File: src/rtl/async_fifo_rd_stream_if.sv
// Valid/ready stream carrying words read out of async_fifo.
interface async_fifo_rd_stream_if #(
    parameter int unsigned DATA_WIDTH = 8
) ();
    logic                  m_valid;
    logic                  m_ready;
    logic [DATA_WIDTH-1:0] m_data;

    modport master (output m_valid, output m_data, input m_ready);
    modport slave  (input m_valid, input m_data, output m_ready);
endinterface

File: src/rtl/async_fifo_rd_stream.sv
// Read-side adapter for async_fifo: turns fixed-latency rd_en/rd_data into a
// valid/ready stream through a credit-managed output buffer.
module async_fifo_rd_stream #(
    parameter int unsigned DATA_WIDTH = 8,
    parameter int unsigned RD_LATENCY = 1,
    parameter int unsigned BUF_DEPTH  = 4
) (
    input  logic                        clk,
    input  logic                        rst_n,
    output logic                        fifo_rd_en,
    input  logic [DATA_WIDTH-1:0]       fifo_rd_data,
    input  logic                        fifo_empty,
    async_fifo_rd_stream_if.master      m,
    input  logic                        flush,
    output logic [$clog2(BUF_DEPTH):0]  level,
    output logic                        overflow_err
);
    localparam int unsigned PTR_W = $clog2(BUF_DEPTH);
    localparam int unsigned LVL_W = PTR_W + 1;
    localparam int unsigned SUM_W = LVL_W + 1;

    logic [DATA_WIDTH-1:0] mem [BUF_DEPTH];
    logic [PTR_W-1:0]      head;
    logic [PTR_W-1:0]      tail;
    logic [RD_LATENCY-1:0] pend;
    logic                  m_valid_q;

    logic [LVL_W-1:0]      inflight_c;
    logic [LVL_W-1:0]      level_nxt_c;
    logic                  arrive_c;
    logic                  pop_c;
    logic                  full_c;
    logic                  wr_c;

    // Reads issued but not yet returned; counted as consumed buffer credit
    always_comb begin
        inflight_c = '0;
        for (int i = 0; i < int'(RD_LATENCY); i++) begin
            inflight_c = inflight_c + LVL_W'(pend[i]);
        end
    end

    always_comb begin
        arrive_c    = pend[RD_LATENCY-1];
        pop_c       = m_valid_q & m.m_ready;
        full_c      = (level == LVL_W'(BUF_DEPTH));
        wr_c        = arrive_c & ~(full_c & ~pop_c) & ~flush;
        level_nxt_c = level + LVL_W'(wr_c) - LVL_W'(pop_c);
        fifo_rd_en  = rst_n & ~flush & ~fifo_empty &
                      ((SUM_W'(level) + SUM_W'(inflight_c)) < SUM_W'(BUF_DEPTH));
    end

    assign m.m_valid = m_valid_q;
    assign m.m_data  = mem[head];

    // Pointers, level and in-flight shift register
    always_ff @(posedge clk or negedge rst_n) begin
        if (!rst_n) begin
            head         <= '0;
            tail         <= '0;
            level        <= '0;
            pend         <= '0;
            m_valid_q    <= 1'b0;
            overflow_err <= 1'b0;
        end else if (flush) begin
            head      <= '0;
            tail      <= '0;
            level     <= '0;
            pend      <= '0;
            m_valid_q <= 1'b0;
        end else begin
            pend      <= RD_LATENCY'({pend, fifo_rd_en});
            level     <= level_nxt_c;
            m_valid_q <= (level_nxt_c != '0);
            if (wr_c) begin
                tail <= tail + PTR_W'(1);
            end
            if (pop_c) begin
                head <= head + PTR_W'(1);
            end
            if (arrive_c && full_c && !pop_c) begin
                overflow_err <= 1'b1;
            end
        end
    end

    // Buffer storage; cleared on reset so m_data starts at zero
    always_ff @(posedge clk or negedge rst_n) begin
        if (!rst_n) begin
            for (int i = 0; i < int'(BUF_DEPTH); i++) begin
                mem[i] <= '0;
            end
        end else if (wr_c) begin
            mem[tail] <= fifo_rd_data;
        end
    end
endmodule

File: src/flat_wrapper.sv
// flat-port wrapper written by rule: the top's interface ports become plain ports
module async_fifo_rd_stream_flat 
#(
    parameter int unsigned DATA_WIDTH = 8,
    parameter int unsigned RD_LATENCY = 1,
    parameter int unsigned BUF_DEPTH  = 4
)
  (clk, rst_n, fifo_rd_en, fifo_rd_data, fifo_empty, flush, level, overflow_err, m_m_valid, m_m_data, m_m_ready);
  async_fifo_rd_stream_if #(.DATA_WIDTH(DATA_WIDTH)) m_i ();
  input  logic clk;
  input  logic rst_n;
  output logic fifo_rd_en;
  input  logic [DATA_WIDTH-1:0] fifo_rd_data;
  input  logic fifo_empty;
  input  logic flush;
  output logic [$clog2(BUF_DEPTH):0] level;
  output logic overflow_err;
  output wire logic [$bits(m_i.m_valid)-1:0] m_m_valid;
  output wire logic [$bits(m_i.m_data)-1:0] m_m_data;
  input wire logic [$bits(m_i.m_ready)-1:0] m_m_ready;
  assign m_m_valid = m_i.m_valid;
  assign m_m_data = m_i.m_data;
  assign m_i.m_ready = m_m_ready;
  async_fifo_rd_stream #(.DATA_WIDTH(DATA_WIDTH), .RD_LATENCY(RD_LATENCY), .BUF_DEPTH(BUF_DEPTH)) u_core (.clk(clk), .rst_n(rst_n), .fifo_rd_en(fifo_rd_en), .fifo_rd_data(fifo_rd_data), .fifo_empty(fifo_empty), .m(m_i), .flush(flush), .level(level), .overflow_err(overflow_err));
endmodule
File: config.mk
export PLATFORM = asap7
export DESIGN_NAME = async_fifo_rd_stream_flat
export DESIGN_NICKNAME = d
export VERILOG_FILES = /design/src/rtl/async_fifo_rd_stream_if.sv /design/src/rtl/async_fifo_rd_stream.sv /design/src/flat_wrapper.sv
export SDC_FILE = /design/constraint.sdc
export NUM_CORES = 1
export LEC_CHECK = 0
export BUFFER_PORTS_ARGS = -buffer_cell BUFx3_ASAP7_75t_R
export CAP_MARGIN = 10
export CELL_PAD_IN_SITES_DETAIL_PLACEMENT = 1
export CELL_PAD_IN_SITES_GLOBAL_PLACEMENT = 2
export CORE_UTILIZATION = 40
export CORNER = TC
export CTS_CLUSTER_SIZE = 30
export DETAILED_ROUTE_END_ITERATION = 10
export GPL_ROUTABILITY_DRIVEN = 1
export HOLD_SLACK_MARGIN = 12.0
export PLACE_DENSITY = 0.91
export REMOVE_ABC_BUFFERS = 1
export SLEW_MARGIN = 10
export SYNTH_ARGS = -nofsm -noshare
export SYNTH_HDL_FRONTEND = slang
export SYNTH_SLANG_ARGS = --single-unit
File: constraint.sdc
# times in ps, capacitances in fF
create_clock -name clk -period 390 [get_ports clk]
set_clock_uncertainty 5 [all_clocks]
set_input_delay 19.5 -clock clk [delete_from_list [all_inputs] [get_ports clk]]
set_output_delay 19.5 -clock clk [all_outputs]
set_load 10 [all_outputs]
After elaboration in Yosys (flattened, before gate mapping)
Cells that the tools add are included.

Register bits: 42. Bits in latches: 0. Memory bits (writable): 0. Memory bits (read-only): 0. Input bits: 13. Memories kept: 0.

Add/subtract/negate cells: 5. $mul: 0. Div/mod/pow operators: 0. $lt $le $gt $ge: 4. Equal/unequal tests: 1. Shift operators: 0. Muxes and demuxes: 13. Bitwise operators: 13. Reduce and logical (&&, ||, !) cells: 8.

Operator list (count): bitwise mux 32 bit (1); two-way mux 8 bit (3); binary-select mux 8 bit (select 2 bit) (1); demux 8 bit (select 2 bit) (1); two-way mux 2 bit (4); AND 1 bit (7); greater-or-equal comparator 3 bit, second input constant (2); inverter 2 -> 3 bit (2); adder 2 x 1 -> 2 bit, second input constant (2); adder 3 x 1 -> 4 bit (1); less-than comparator 4 x 3 -> 1 bit, second input constant (1); inverter 1 bit (4); nonzero test 2 bit (2); adder 3 x 1 -> 3 bit (1); equality test 3 bit, second input constant (1); logical AND 1 bit (3); less-than comparator 3 x 1 -> 1 bit, second input constant (1); two-way mux 3 bit (1); nonzero test 3 bit (1); subtractor 3 x 1 -> 3 bit (1); two-way mux 1 bit (2); AND reduction 2 bit (1); logical NOT 1 bit (1).

Longest topological paths before layout
Gate-level depths: netlist of run 1.

Depth in word-level cells: 10. Mapped depth: 9. Mapped depth without buffers: 9.

Worst setup path before layout of run 1
Ideal clock, no wire load.

Path kind: flip-flop to flip-flop. Start: reg u_core.m_valid_q, in the netlist u_core.m.m_valid. End: reg u_core.m_valid_q, in the netlist u_core.m.m_valid. Library setup time: 8.7 ps. Arrival time: 356.4 ps. Slack: 19.9 ps. Cell stages (with the launch flop): 10. Buffers on the path: 0. Clock period less this slack: 370.1 ps. Cell sequence: DFFASRHQNx1 -> INVx1 -> AND3x1 -> OA21x2 -> NAND2x1 -> FAx1 -> XNOR2x2 -> AND2x2 -> AO21x1 -> OR3x1.

Cells in the longest elaborated chain, start to end: 10.

Ends and longest elaborated chain: from (decl) (RTL line async_fifo_rd_stream.sv:26) `logic m_valid_q;`; from (signal assigned) (RTL line async_fifo_rd_stream.sv:74) `m_valid_q <= (level_nxt_c != '0);`; AND 1 bit * (RTL line async_fifo_rd_stream.sv:45) `pop_c = m_valid_q & m.m_ready;`; inverter 1 bit (RTL line async_fifo_rd_stream.sv:47) `wr_c = arrive_c & ~(full_c & ~pop_c) & ~flush;`; AND 1 bit (RTL line async_fifo_rd_stream.sv:47); inverter 1 bit (RTL line async_fifo_rd_stream.sv:47); AND 1 bit (2 in series) (RTL line async_fifo_rd_stream.sv:47); adder 3 x 1 -> 3 bit (RTL line async_fifo_rd_stream.sv:48) `level_nxt_c = level + LVL_W'(wr_c) - LVL_W'(pop_c);`; subtractor 3 x 1 -> 3 bit * (RTL line async_fifo_rd_stream.sv:48); nonzero test 3 bit * (RTL line async_fifo_rd_stream.sv:74); two-way mux 1 bit * (RTL line async_fifo_rd_stream.sv:65) `end else if (flush) begin`.

Mark *: on every way between the ends. The rest lies on a longest branch, timed or not. A chain may end at the register's enable or synchronous reset.

Worst setup path after layout of run 1
Start: reg u_core.head[1]. End: out m_m_data[2].

Cells in the longest elaborated chain, start to end: 4.

Ends and longest elaborated chain: from (decl) (RTL line async_fifo_rd_stream.sv:23) `logic [PTR_W-1:0] head;`; from (signal assigned) (RTL line async_fifo_rd_stream.sv:79) `head <= head + PTR_W'(1);`; inverter 2 -> 3 bit (implied by the code) (RTL line async_fifo_rd_stream.sv:54) `assign m.m_data = mem[head];`; binary-select mux 8 bit (select 2 bit) (RTL line async_fifo_rd_stream.sv:54); two-way mux 8 bit (implied by the code) (2 in series) (RTL line async_fifo_rd_stream.sv:54); to (decl) (RTL line flat_wrapper.sv:19) `output wire logic [$bits(m_i.m_data)-1:0] m_m_data;`.

Every way passes these cells. The select of a mux whose other input is x is not followed.

==> run metrics, run 1 <==
outcome completed; Die Outline Area 122 sq um; Final Hold Vio Count 0; worst-case headroom to the max-slew limit 58.2%; Tightest Pin Transition 134 ps; fraction of final layout cells sized beyond drive strength 1 40.6%; number of distinct library cell variants in the gate-level netlist after synthesis 23; post-layout net count 348; per-cell via count in the routed design 5.79; final std cells w/o fill 401; Post-Syn Area per Cell 0.145 sq um; total setup buffers inserted after CTS 0; type of the worst setup path flop to primary output; Mapped Cells 225; final wirelength 659 um; Die X 11.0 um; routability congestion estimate from global placement 0.526; dpl cells 350; clock latency at the later pin of the worst-skew pair 55 ps; root buffer cell BUFx2_ASAP7_75t_R; nature of the critical path startpoint flop; Static Leakage 29.2 nW; most common cell after layout, fill and taps aside BUFx2_ASAP7_75t_R; worst hold margin 14.7 ps; final core utilization 51.6%; initial cell density of the core 40.8%; Power Density 12,600 nW/um^2; Yosys Warn Count 1; # rows 33; maximum vdd drop 3390 uV; count of final setup violators 0; kind of path behind the tightest hold check input port to flop; hold-fix buffers at CTS 43; Cell Chain, Critical Path INVx1 > OA211x2 > AO21x1 > BUFx3; remaining antenna violation count 0; critical-path maximum fanout 9; Worst path max stage delay 100 ps; height of the die 11.0 um; crit path time final 347 ps; Clock H-tree levels 2; wire length of the first global-routing pass 1.08 mm; cell area after synthesis 32.6 sq um; worst-path cell with the longest stage delay DFFASRHQNx1_ASAP7_75t_R; required time of the critical path 366 ps; # port buffers 26; post-cts gate resize count 0; clock slew at the register clock pins of the worst setup and hold paths 39 ps; total of max-cap violations 0; total of flip-flops plus latches after synthesis 42; router iterations before antenna repair 2; Period Utilization, post-route 88.9%; total CTS buffers 5; Sinks on Clock Net 42; half-perimeter wire length of the detailed placement result 442 um; TritonCTS clock tree done; wire per inst 1.64 um; Max Buffers Root-to-Sink 2; setup repair after global routing missed its margin false; critical path's top delay family flip-flops; top layer in use M5; area added between synthesis and finish 26.4%; gr ovfl total 0; DRT M2 WL 254 um; number of DRC markers in iteration 0 22; commonest cells after routing, fill and taps aside 48 x BUFx2_ASAP7_75t_R, 42 x DFFASRHQNx1_ASAP7_75t_R, 42 x TIEHIx1_ASAP7_75t_R, 33 x NAND2x1_ASAP7_75t_R, 32 x BUFx3_ASAP7_75t_R; largest net degree at the start of global routing 43; sequential fraction of the synthesis area 48.9%; post-route setup TNS 0 ps; Via Count 2,320; total global-route track usage 6.92%; number of pins exceeding their max-slew limit in the final report 0; arrival time at the worst endpoint 322 ps; M3 wire len 345 um; number of placed I/O pins 27; vias in the first global route 2,302; core area 79.9 sq um; Antenna Cells 0; Critical path buffers and inverters 2; highest clock rate 2880 MHz; DR DRC count 0; wire length on M4 41 um; Critical Path Sink Type primary output
## where the power goes
part | internal, W | switching, W
Clock | 0.0000336 | 0.0000423
Sequential | 0.000151 | 0.0000210
Combinational | 0.000118 | 0.000153
## registers in the layout (all words and copies together), names as in the netlist
| signal | cells |
|---|---|
| u_core.tail | 2 |
| u_core.mem | 32 |
| u_core.overflow_err | 1 |
| u_core.arrive_c | 1 |
| u_core.level | 3 |
| u_core.head | 2 |
| u_core.m.m_valid | 1 |
## final cells by class
cell class	instances	area, sq um
Timing Repair Buffer	75	5.93
Tie cell	42	1.84
Inverter	29	1.28
Fill cell	595	38.7
Multi-Input combinational cell	139	13.4
Clock buffer	7	0.744
Tap cell	66	1.92
Clock inverter	1	0.0875
Sequential cell	42	15.9
## cells by family after synthesis
family	count (synthesis)	synth area share [%]
fa+ha+maj	1	0.627
simple gates	70	19.5
compound gates	65	19.7
buf+inv	43	9.71
flops	42	48.9
other cells	1	0.134
xor+xnor	3	1.48
## cells in the mapped netlist (all sizes together)
| master | n | share of area (%) |
|---|---|---|
| OA21 | 28 | 8.8 |
| NOR3 | 1 | 0.49 |
| AO21 | 26 | 7.0 |
| AND2 | 10 | 2.7 |
| XOR2 | 1 | 0.49 |
| INV | 29 | 3.9 |
| XNOR2 | 2 | 0.98 |
| OA211 | 9 | 3.2 |
| BUF | 14 | 5.8 |
| NAND2 | 33 | 8.9 |
| OR2 | 2 | 0.54 |
| AND3 | 3 | 0.81 |
| AND5 | 1 | 0.36 |
| TIEHI | 1 | 0.13 |
| FA | 1 | 0.63 |
| OR5 | 4 | 1.4 |
| OR3 | 5 | 1.3 |
| DFFASRHQN | 42 | 49 |
| OAI21 | 2 | 0.72 |
| NOR2 | 11 | 3.0 |
## metrics by stage
step / power (W) / setup slack (ps) / instance area (sq um)
floorplan: 0.000379 / 19.6 / 32.5
global placement: 0.000431 / 62.3 / 37.2
detailed placement: 0.000434 / 58.6 / 37.2
finish: 0.000519 / 43.2 / 41.2
global route: 0.000536 / 28.8 / 41.2
CTS: 0.000523 / 38.3 / 41.2
## worst reg2reg max path, stage delays in order (launching register included)
cell and delay, ps:
DFFASRHQNx1_ASAP7_75t_R 79, AND2x2_ASAP7_75t_R 29, OA211x2_ASAP7_75t_R 48, OR5x1_ASAP7_75t_R 82, BUFx3_ASAP7_75t_R 44, NAND2x1_ASAP7_75t_R 16, OA21x2_ASAP7_75t_R 23
## metal layers
metal	global-route usage [%]	vias to the layer above
M1	-	902
M2	14.8	1303
M3	14.9	90
M4	1.81	25
M5	2.01	0
M6	0	0
M7	0	-
## path summary, 6_finish.rpt
kind / end / cells past startpoint / start / slack (ps)
setup reg to reg: u_core.mem[21] / 6 / u_core.level[1] / 48
hold reg to reg: u_core.mem[4] / 2 / u_core.mem[4] / 63
min in group asynchronous: u_core.mem[3] / 4 / rst_n / 17
max in group asynchronous: u_core.level[0] / 4 / rst_n / 322
setup / recovery: m_m_data[2] / 4 / u_core.head[1] / 43
hold / removal: u_core.arrive_c / 4 / rst_n / 15
Power figures use the tool's default switching activity.
==> run 2, diff against run 1 <==
--- a/config.mk
+++ b/config.mk
@@ -9,6 +9,8 @@
 export CAP_MARGIN = 10
 export CELL_PAD_IN_SITES_DETAIL_PLACEMENT = 1
 export CELL_PAD_IN_SITES_GLOBAL_PLACEMENT = 2
+export CORE_ASPECT_RATIO = 1.2
+export CORE_MARGIN = 1.2
 export CORE_UTILIZATION = 40
 export CORNER = TC
 export CTS_CLUSTER_SIZE = 30
==> run 2 against run 1 <==
Against the previous run: core utilization up 0.21 points; wire length is 2.6% higher; combinational power is essentially flat; design area fell by 0.35%; highest routed layer unchanged; critical endpoint is now u_core.mem[21]; worst hold slack improved by 0.20 ps; non-clock buffer count decreased by 1; setup slack got worse by 12 ps; via count rose by 0.99%; global-route usage down 0.13 points; clock power is 19% lower; cell count increased by 1.2%.
==> run metrics, run 2 (synthesis gave the netlist of run 1 again) <==
post-route setup TNS 0 ps (unchanged); core area 79.3 sq um (-0.77%); # rows 36 (+9.1%); number of DRC markers in iteration 0 68 (+210%); nature of the critical path startpoint flop; wire length on M4 37 um (-9.8%); worst hold margin 14.9 ps (+0.203 ps); hold wc startpoint rst_n; setup repair after global routing missed its margin false; DR DRC count 0 (unchanged); area of combinational cells with multiple inputs 13.4 sq um (unchanged); Die Outline Area 131 sq um (+7.5%); count of final setup violators 0 (unchanged); gr ovfl total 0 (unchanged); Static Leakage 28.6 nW (-1.9%); routability congestion estimate from global placement 0.532 (+1.2%); half-perimeter wire length of the detailed placement result 451 um (+1.9%); crit path time final 359 ps (+12.0 ps); Final Hold Vio Count 0 (unchanged); Critical Path Sink Type flop; wire per inst 1.67 um (+1.3%); fill cell count 561 (-5.7%); Tightest Pin Transition 129 ps (-5.17 ps); wire length of the first global-routing pass 1.14 mm (+5.4%); post-cts gate resize count 0 (unchanged); Max Buffers Root-to-Sink 2 (unchanged); fraction of final layout cells sized beyond drive strength 1 40.4% (-0.18 points); Period Utilization, post-route 92.0% (+3.1 points); TritonCTS clock tree done; r2r startpoint u_core.level[1]; per-cell via count in the routed design 5.77 (-0.25%); root buffer cell BUFx2_ASAP7_75t_R; final core utilization 51.8% (+0.21 points); Via Count 2,343 (+0.99%); terminus of the critical flop-to-flop path u_core.mem[21]; highest clock rate 2790 MHz (-3.4%); post-layout net count 347 (-0.29%); Power Density 12,300 nW/um^2 (-2.3%); vias in the first global route 2,437 (+5.9%); number of pins exceeding their max-slew limit in the final report 0 (unchanged); number of placed I/O pins 27 (unchanged); final wirelength 676 um (+2.6%); number of stages on the worst hold path 4 (unchanged); clock slew at the register clock pins of the worst setup and hold paths 39 ps (about the same); critical-path maximum fanout 9 (unchanged); number of flip-flops in the largest register 32 (unchanged); clock latency at the later pin of the worst-skew pair 55 ps (about the same); Sequential cell area 15.9 sq um (unchanged); number of cells traversed by the worst register-to-register path 7 (+1); # port buffers 26 (unchanged); M3 wire len 367 um (+6.4%); Antenna Cells 0 (unchanged); outcome completed; FF-to-FF setup slack 31 ps (-17 ps); commonest cells after routing, fill and taps aside 49 x BUFx2_ASAP7_75t_R, 42 x DFFASRHQNx1_ASAP7_75t_R, 42 x TIEHIx1_ASAP7_75t_R, 33 x NAND2x1_ASAP7_75t_R, 31 x BUFx3_ASAP7_75t_R; Setup Slack @ Placement 56.2 ps (-2.39 ps); height of the die 12.3 um (+11%); initial cell density of the core 41.1% (+0.31 points); type of the worst setup path flop to flop; Sinks on Clock Net 42 (unchanged); area added between synthesis and finish 26.0%; Die X 10.6 um (-3.5%); total global-route track usage 6.79% (-0.13 points); PnR worst setup slack 31.2 ps (-12.0 ps); remaining antenna violation count 0 (unchanged); worst-case headroom to the max-slew limit 59.8% (+1.6 points); router iterations before antenna repair 4 (+2); maximum vdd drop 2200 uV (-35%); largest net degree at the start of global routing 43 (unchanged); total CTS buffers 5 (unchanged); most common cell after layout, fill and taps aside BUFx2_ASAP7_75t_R; Clock H-tree levels 2 (unchanged); kind of path behind the tightest hold check input port to flop; total of max-cap violations 0 (unchanged); required time of the critical path 426 ps (+60 ps); registers with the highest flip-flop counts u_core.mem x32, u_core.level x3; DRT M2 WL 252 um (-0.79%); endpoint with the worst hold slack u_core.arrive_c; arrival time at the worst endpoint 395 ps (+72 ps); Most flops, register u_core.mem
[run 2: timing repair]
| item | CTS | global route |
|---|---|---|
| hold buffers | 43 | 0 |
| endpoints found under the hold margin | 83 | 0 |
| setup buffers | 0 | 0 |
[run 2: power by group]
group	internal [W]	switching (W)
clock	0.0000180	0.0000436
combinational	0.000118	0.000153
sequential	0.000151	0.0000214
[run 2: final cells by class]
class                   instances  share of cell area, %
well taps                      72                   5.12
flip-flops and latches         42                   38.8
tie cells                      42                   4.48
multi-input cells             139                   32.8
repair buffers                 74                   14.3
inverters                      29                   3.13
clock buffers                   6                   1.07
clock inverters                 2                  0.391
[run 2: worst max-delay path, cell delays in order, from the launching register on]
cell	delay, ps
DFFASRHQNx1_ASAP7_75t_R	79
AND2x2_ASAP7_75t_R	29
OA211x2_ASAP7_75t_R	47
OR5x1_ASAP7_75t_R	82
BUFx3_ASAP7_75t_R	44
NAND2x1_ASAP7_75t_R	15
OA21x2_ASAP7_75t_R	23
BUFx2_ASAP7_75t_R	17
[run 2: worst max path at each step]
stage | startpoint | end | depth (start not counted)
CTS | u_core.level[1] | u_core.mem[21] | 7
global route | u_core.level[1] | u_core.mem[21] | 7
detailed placement | u_core.m.m_valid | u_core.m.m_valid | 9
floorplan | u_core.m.m_valid | u_core.m.m_valid | 9
finish | u_core.level[1] | u_core.mem[21] | 7
global placement | u_core.m.m_valid | u_core.m.m_valid | 9
[run 2: per-layer routing]
metal  track usage, %  share of wire [%]
M2               13.7                 37
M3               15.7                 54
M4               1.53                5.5
M5               1.77                2.5
M6                  0                  0
M7                  0                  0
[run 2: metrics by stage]
step / instance area (sq um) / cells / power [W]
after floorplan: 32.5 / 252 / 0.000379
after global placement: 37.3 / 355 / 0.000431
after detailed placement: 37.3 / 355 / 0.000434
after CTS: 41.0 / 406 / 0.000508
after global routing: 41.0 / 406 / 0.000523
final: 41.0 / 406 / 0.000505
==> run 3, diff against run 2 <==
--- a/config.mk
+++ b/config.mk
@@ -17,7 +17,7 @@
 export DETAILED_ROUTE_END_ITERATION = 10
 export GPL_ROUTABILITY_DRIVEN = 1
 export HOLD_SLACK_MARGIN = 12.0
-export PLACE_DENSITY = 0.91
+export PLACE_DENSITY = 0.78
 export REMOVE_ABC_BUFFERS = 1
 export SLEW_MARGIN = 10
 export SYNTH_ARGS = -nofsm -noshare
==> run 3 against run 2 <==
Against the previous run: setup slack improved by 9.9 ps; register-to-register slack improved by 16 ps; non-clock buffer count decreased by 3; die area unchanged; flip-flop and latch count unchanged; largest power group unchanged; critical endpoint is now m_m_data[5]; largest cell class unchanged; critical path type is now flop to primary output; global-route usage decreased by 0.43 points.
==> run metrics, run 3 (synthesis gave the netlist of run 1 again) <==
crit path time final 349 ps (-9.86 ps); post-layout net count 344 (-0.86%); vias in the first global route 2,160 (-11%); routability congestion estimate from global placement 0.527 (-0.98%); most common cell after layout, fill and taps aside BUFx2_ASAP7_75t_R; required time of the critical path 366 ps (-60 ps); maximum vdd drop 2670 uV (+22%); total setup buffers inserted after CTS 0 (unchanged); Clock H-tree levels 2 (unchanged); M2 Track Usage GR 14.5% (+0.74 points); Cell Chain, Critical Path INVx1 > OA211x2 > AO21x1 > BUFx3; PnR worst setup slack 41.0 ps (+9.86 ps); highest clock rate 2870 MHz (+2.8%); wire per inst 1.60 um (-3.9%); Power Density 12,500 nW/um^2 (+1.7%); M3 usage in global routing 12.9% (-2.8 points); gr ovfl total 0 (unchanged); Sequential cell area 15.9 sq um (unchanged); Via Count 2,246 (-4.1%); Die X 10.6 um (unchanged); number of flip-flops in the largest register 32 (unchanged); setup repair after global routing missed its margin false; kind of path behind the tightest hold check input port to flop; worst-case headroom to the max-slew limit 40.9% (-19 points); initial cell density of the core 41.1% (unchanged); global-route M4 utilization 1.90% (+0.37 points); arrival time at the worst endpoint 324 ps (-70 ps); Final Hold Vio Count 0 (unchanged); final core utilization 51.9% (+0.15 points); wire length of the first global-routing pass 1.04 mm (-8.4%); switching power 0.000213 W (-2.5%); number of placed I/O pins 27 (unchanged); post-route setup TNS 0 ps (unchanged); area of combinational cells with multiple inputs 13.4 sq um (unchanged); Sinks on Clock Net 42 (unchanged); Period Utilization, post-route 89.5% (-2.5 points); remaining antenna violation count 0 (unchanged); fraction of power consumed by sequential logic 33.4% (-0.7 points); clock slew at the register clock pins of the worst setup and hold paths 37 ps (-2 ps); total of max-cap violations 0 (unchanged); TritonCTS clock tree done; Critical path buffers and inverters 2 (unchanged); outcome completed; internal power consumption 0.000303 W (+5.4%); number of DRC markers in iteration 0 28 (-59%); count of final setup violators 0 (unchanged); critical-path maximum fanout 9 (unchanged); number of pins exceeding their max-slew limit in the final report 0 (unchanged); Tightest Pin Transition 189 ps (+60.5 ps); fill cell count 577 (+2.9%); registers with the highest flip-flop counts u_core.mem x32, u_core.level x3; total CTS buffers 5 (unchanged); share of total power in combinational logic 52.0% (-1.7 points); clock latency at the later pin of the worst-skew pair 54 ps (about the same); Critical Path Sink Type primary output; type of the worst setup path flop to primary output; largest net degree at the start of global routing 43 (unchanged); DR DRC count 0 (unchanged); worst-path cell with the longest stage delay DFFASRHQNx1_ASAP7_75t_R; half-perimeter wire length of the detailed placement result 429 um (-4.9%); Worst path max stage delay 99 ps (+17 ps); clock network power share 14.5% (+2.3 points); core area 79.3 sq um (unchanged); Most flops, register u_core.mem; Die Outline Area 131 sq um (unchanged); final wirelength 645 um (-4.6%); Static Leakage 29.2 nW (+2.0%); Max Buffers Root-to-Sink 2 (unchanged); routing layer with the top usage in global route M2; switching power as a share of total power 41.3% (-1.9 points); critical path's top delay family flip-flops; area added between synthesis and finish 26.3%; router iterations before antenna repair 3 (-1); commonest cells after routing, fill and taps aside 46 x BUFx2_ASAP7_75t_R, 42 x DFFASRHQNx1_ASAP7_75t_R, 42 x TIEHIx1_ASAP7_75t_R, 33 x NAND2x1_ASAP7_75t_R, 29 x BUFx3_ASAP7_75t_R; # port buffers 26 (unchanged); Antenna Cells 0 (unchanged); root buffer cell BUFx2_ASAP7_75t_R; nature of the critical path startpoint flop; height of the die 12.3 um (unchanged); per-cell via count in the routed design 5.57 (-3.4%); fraction of final layout cells sized beyond drive strength 1 39.9% (-0.54 points); total global-route track usage 6.37% (-0.43 points); Setup Slack @ Placement 58.5 ps (+2.32 ps); # rows 36 (unchanged)
run 3: changes by cell type in the layout (fill, tap and decap cells not counted):
cell                previous run  this run
BUFx6f_ASAP7_75t_R             0         2
INVx3_ASAP7_75t_R              1         0
INVx4_ASAP7_75t_R              1         0
BUFx3_ASAP7_75t_R             31        29
BUFx8_ASAP7_75t_R              0         1
BUFx2_ASAP7_75t_R             49        46
BUFx10_ASAP7_75t_R             0         1
run 3: cell type report:
class / instances / share of cell area (%)
Clock buffer: 8 / 1.98
Inverter: 29 / 3.12
Multi-Input combinational cell: 139 / 32.7
Sequential cell: 42 / 38.7
Tap cell: 72 / 5.10
Tie cell: 42 / 4.46
Timing Repair Buffer: 71 / 14.0
run 3: routing by layer:
metal	wire [um]	part of all wire, %	vias to the layer above
M7	0	0	-
M6	0	0	0
M5	15	2.3	0
M4	45	7.0	16
M3	323	50	74
M2	261	40	1262
M1	-	-	894
run 3: power by group through the flow:
stage               combinational [W]  clock [W]  sequential (W)
finish                       0.000268  0.0000748        0.000172
floorplan                    0.000199          0        0.000180
detailed placement           0.000257          0        0.000177
global route                 0.000280  0.0000803        0.000175
global placement             0.000257          0        0.000176
CTS                          0.000270  0.0000763        0.000173
run 3: path summary, 6_finish.rpt:
path	start	to	slack, ps	cells after the start
min reg2reg	u_core.overflow_err	u_core.overflow_err	63	2
max in group asynchronous	rst_n	u_core.mem[29]	296	4
max reg2reg	u_core.level[0]	u_core.mem[21]	47	7
min	fifo_rd_data[0]	u_core.mem[24]	15	4
min in group asynchronous	rst_n	u_core.mem[12]	42	4
max	u_core.head[1]	m_m_data[5]	41	4
run 3: per-stage QoR:
stage	cells	power (W)	cell area [sq um]	hold slack, ps
finish	403	0.000515	41.1	15.3
global route	403	0.000535	41.1	12.1
CTS	399	0.000519	40.9	12.3
detailed placement	355	0.000434	37.4	39.0
global placement	355	0.000433	37.4	38.9
floorplan	252	0.000379	32.5	-6.66
run 3: worst reg2reg max path, delay by kind of cell, from the launching register on:
kind	cells	stage delay [ps]
AOI/OAI and AO/OA	2	70
DFF	1	77
and+or+nand+nor	3	122
buffers and inverters	2	53
run 3: what timing repair did:
item | 4_1_cts | 5_1_grt
hold buffers | 36 | 4
hold endpoints to repair | 82 | 11
resized for setup | 0 | 0
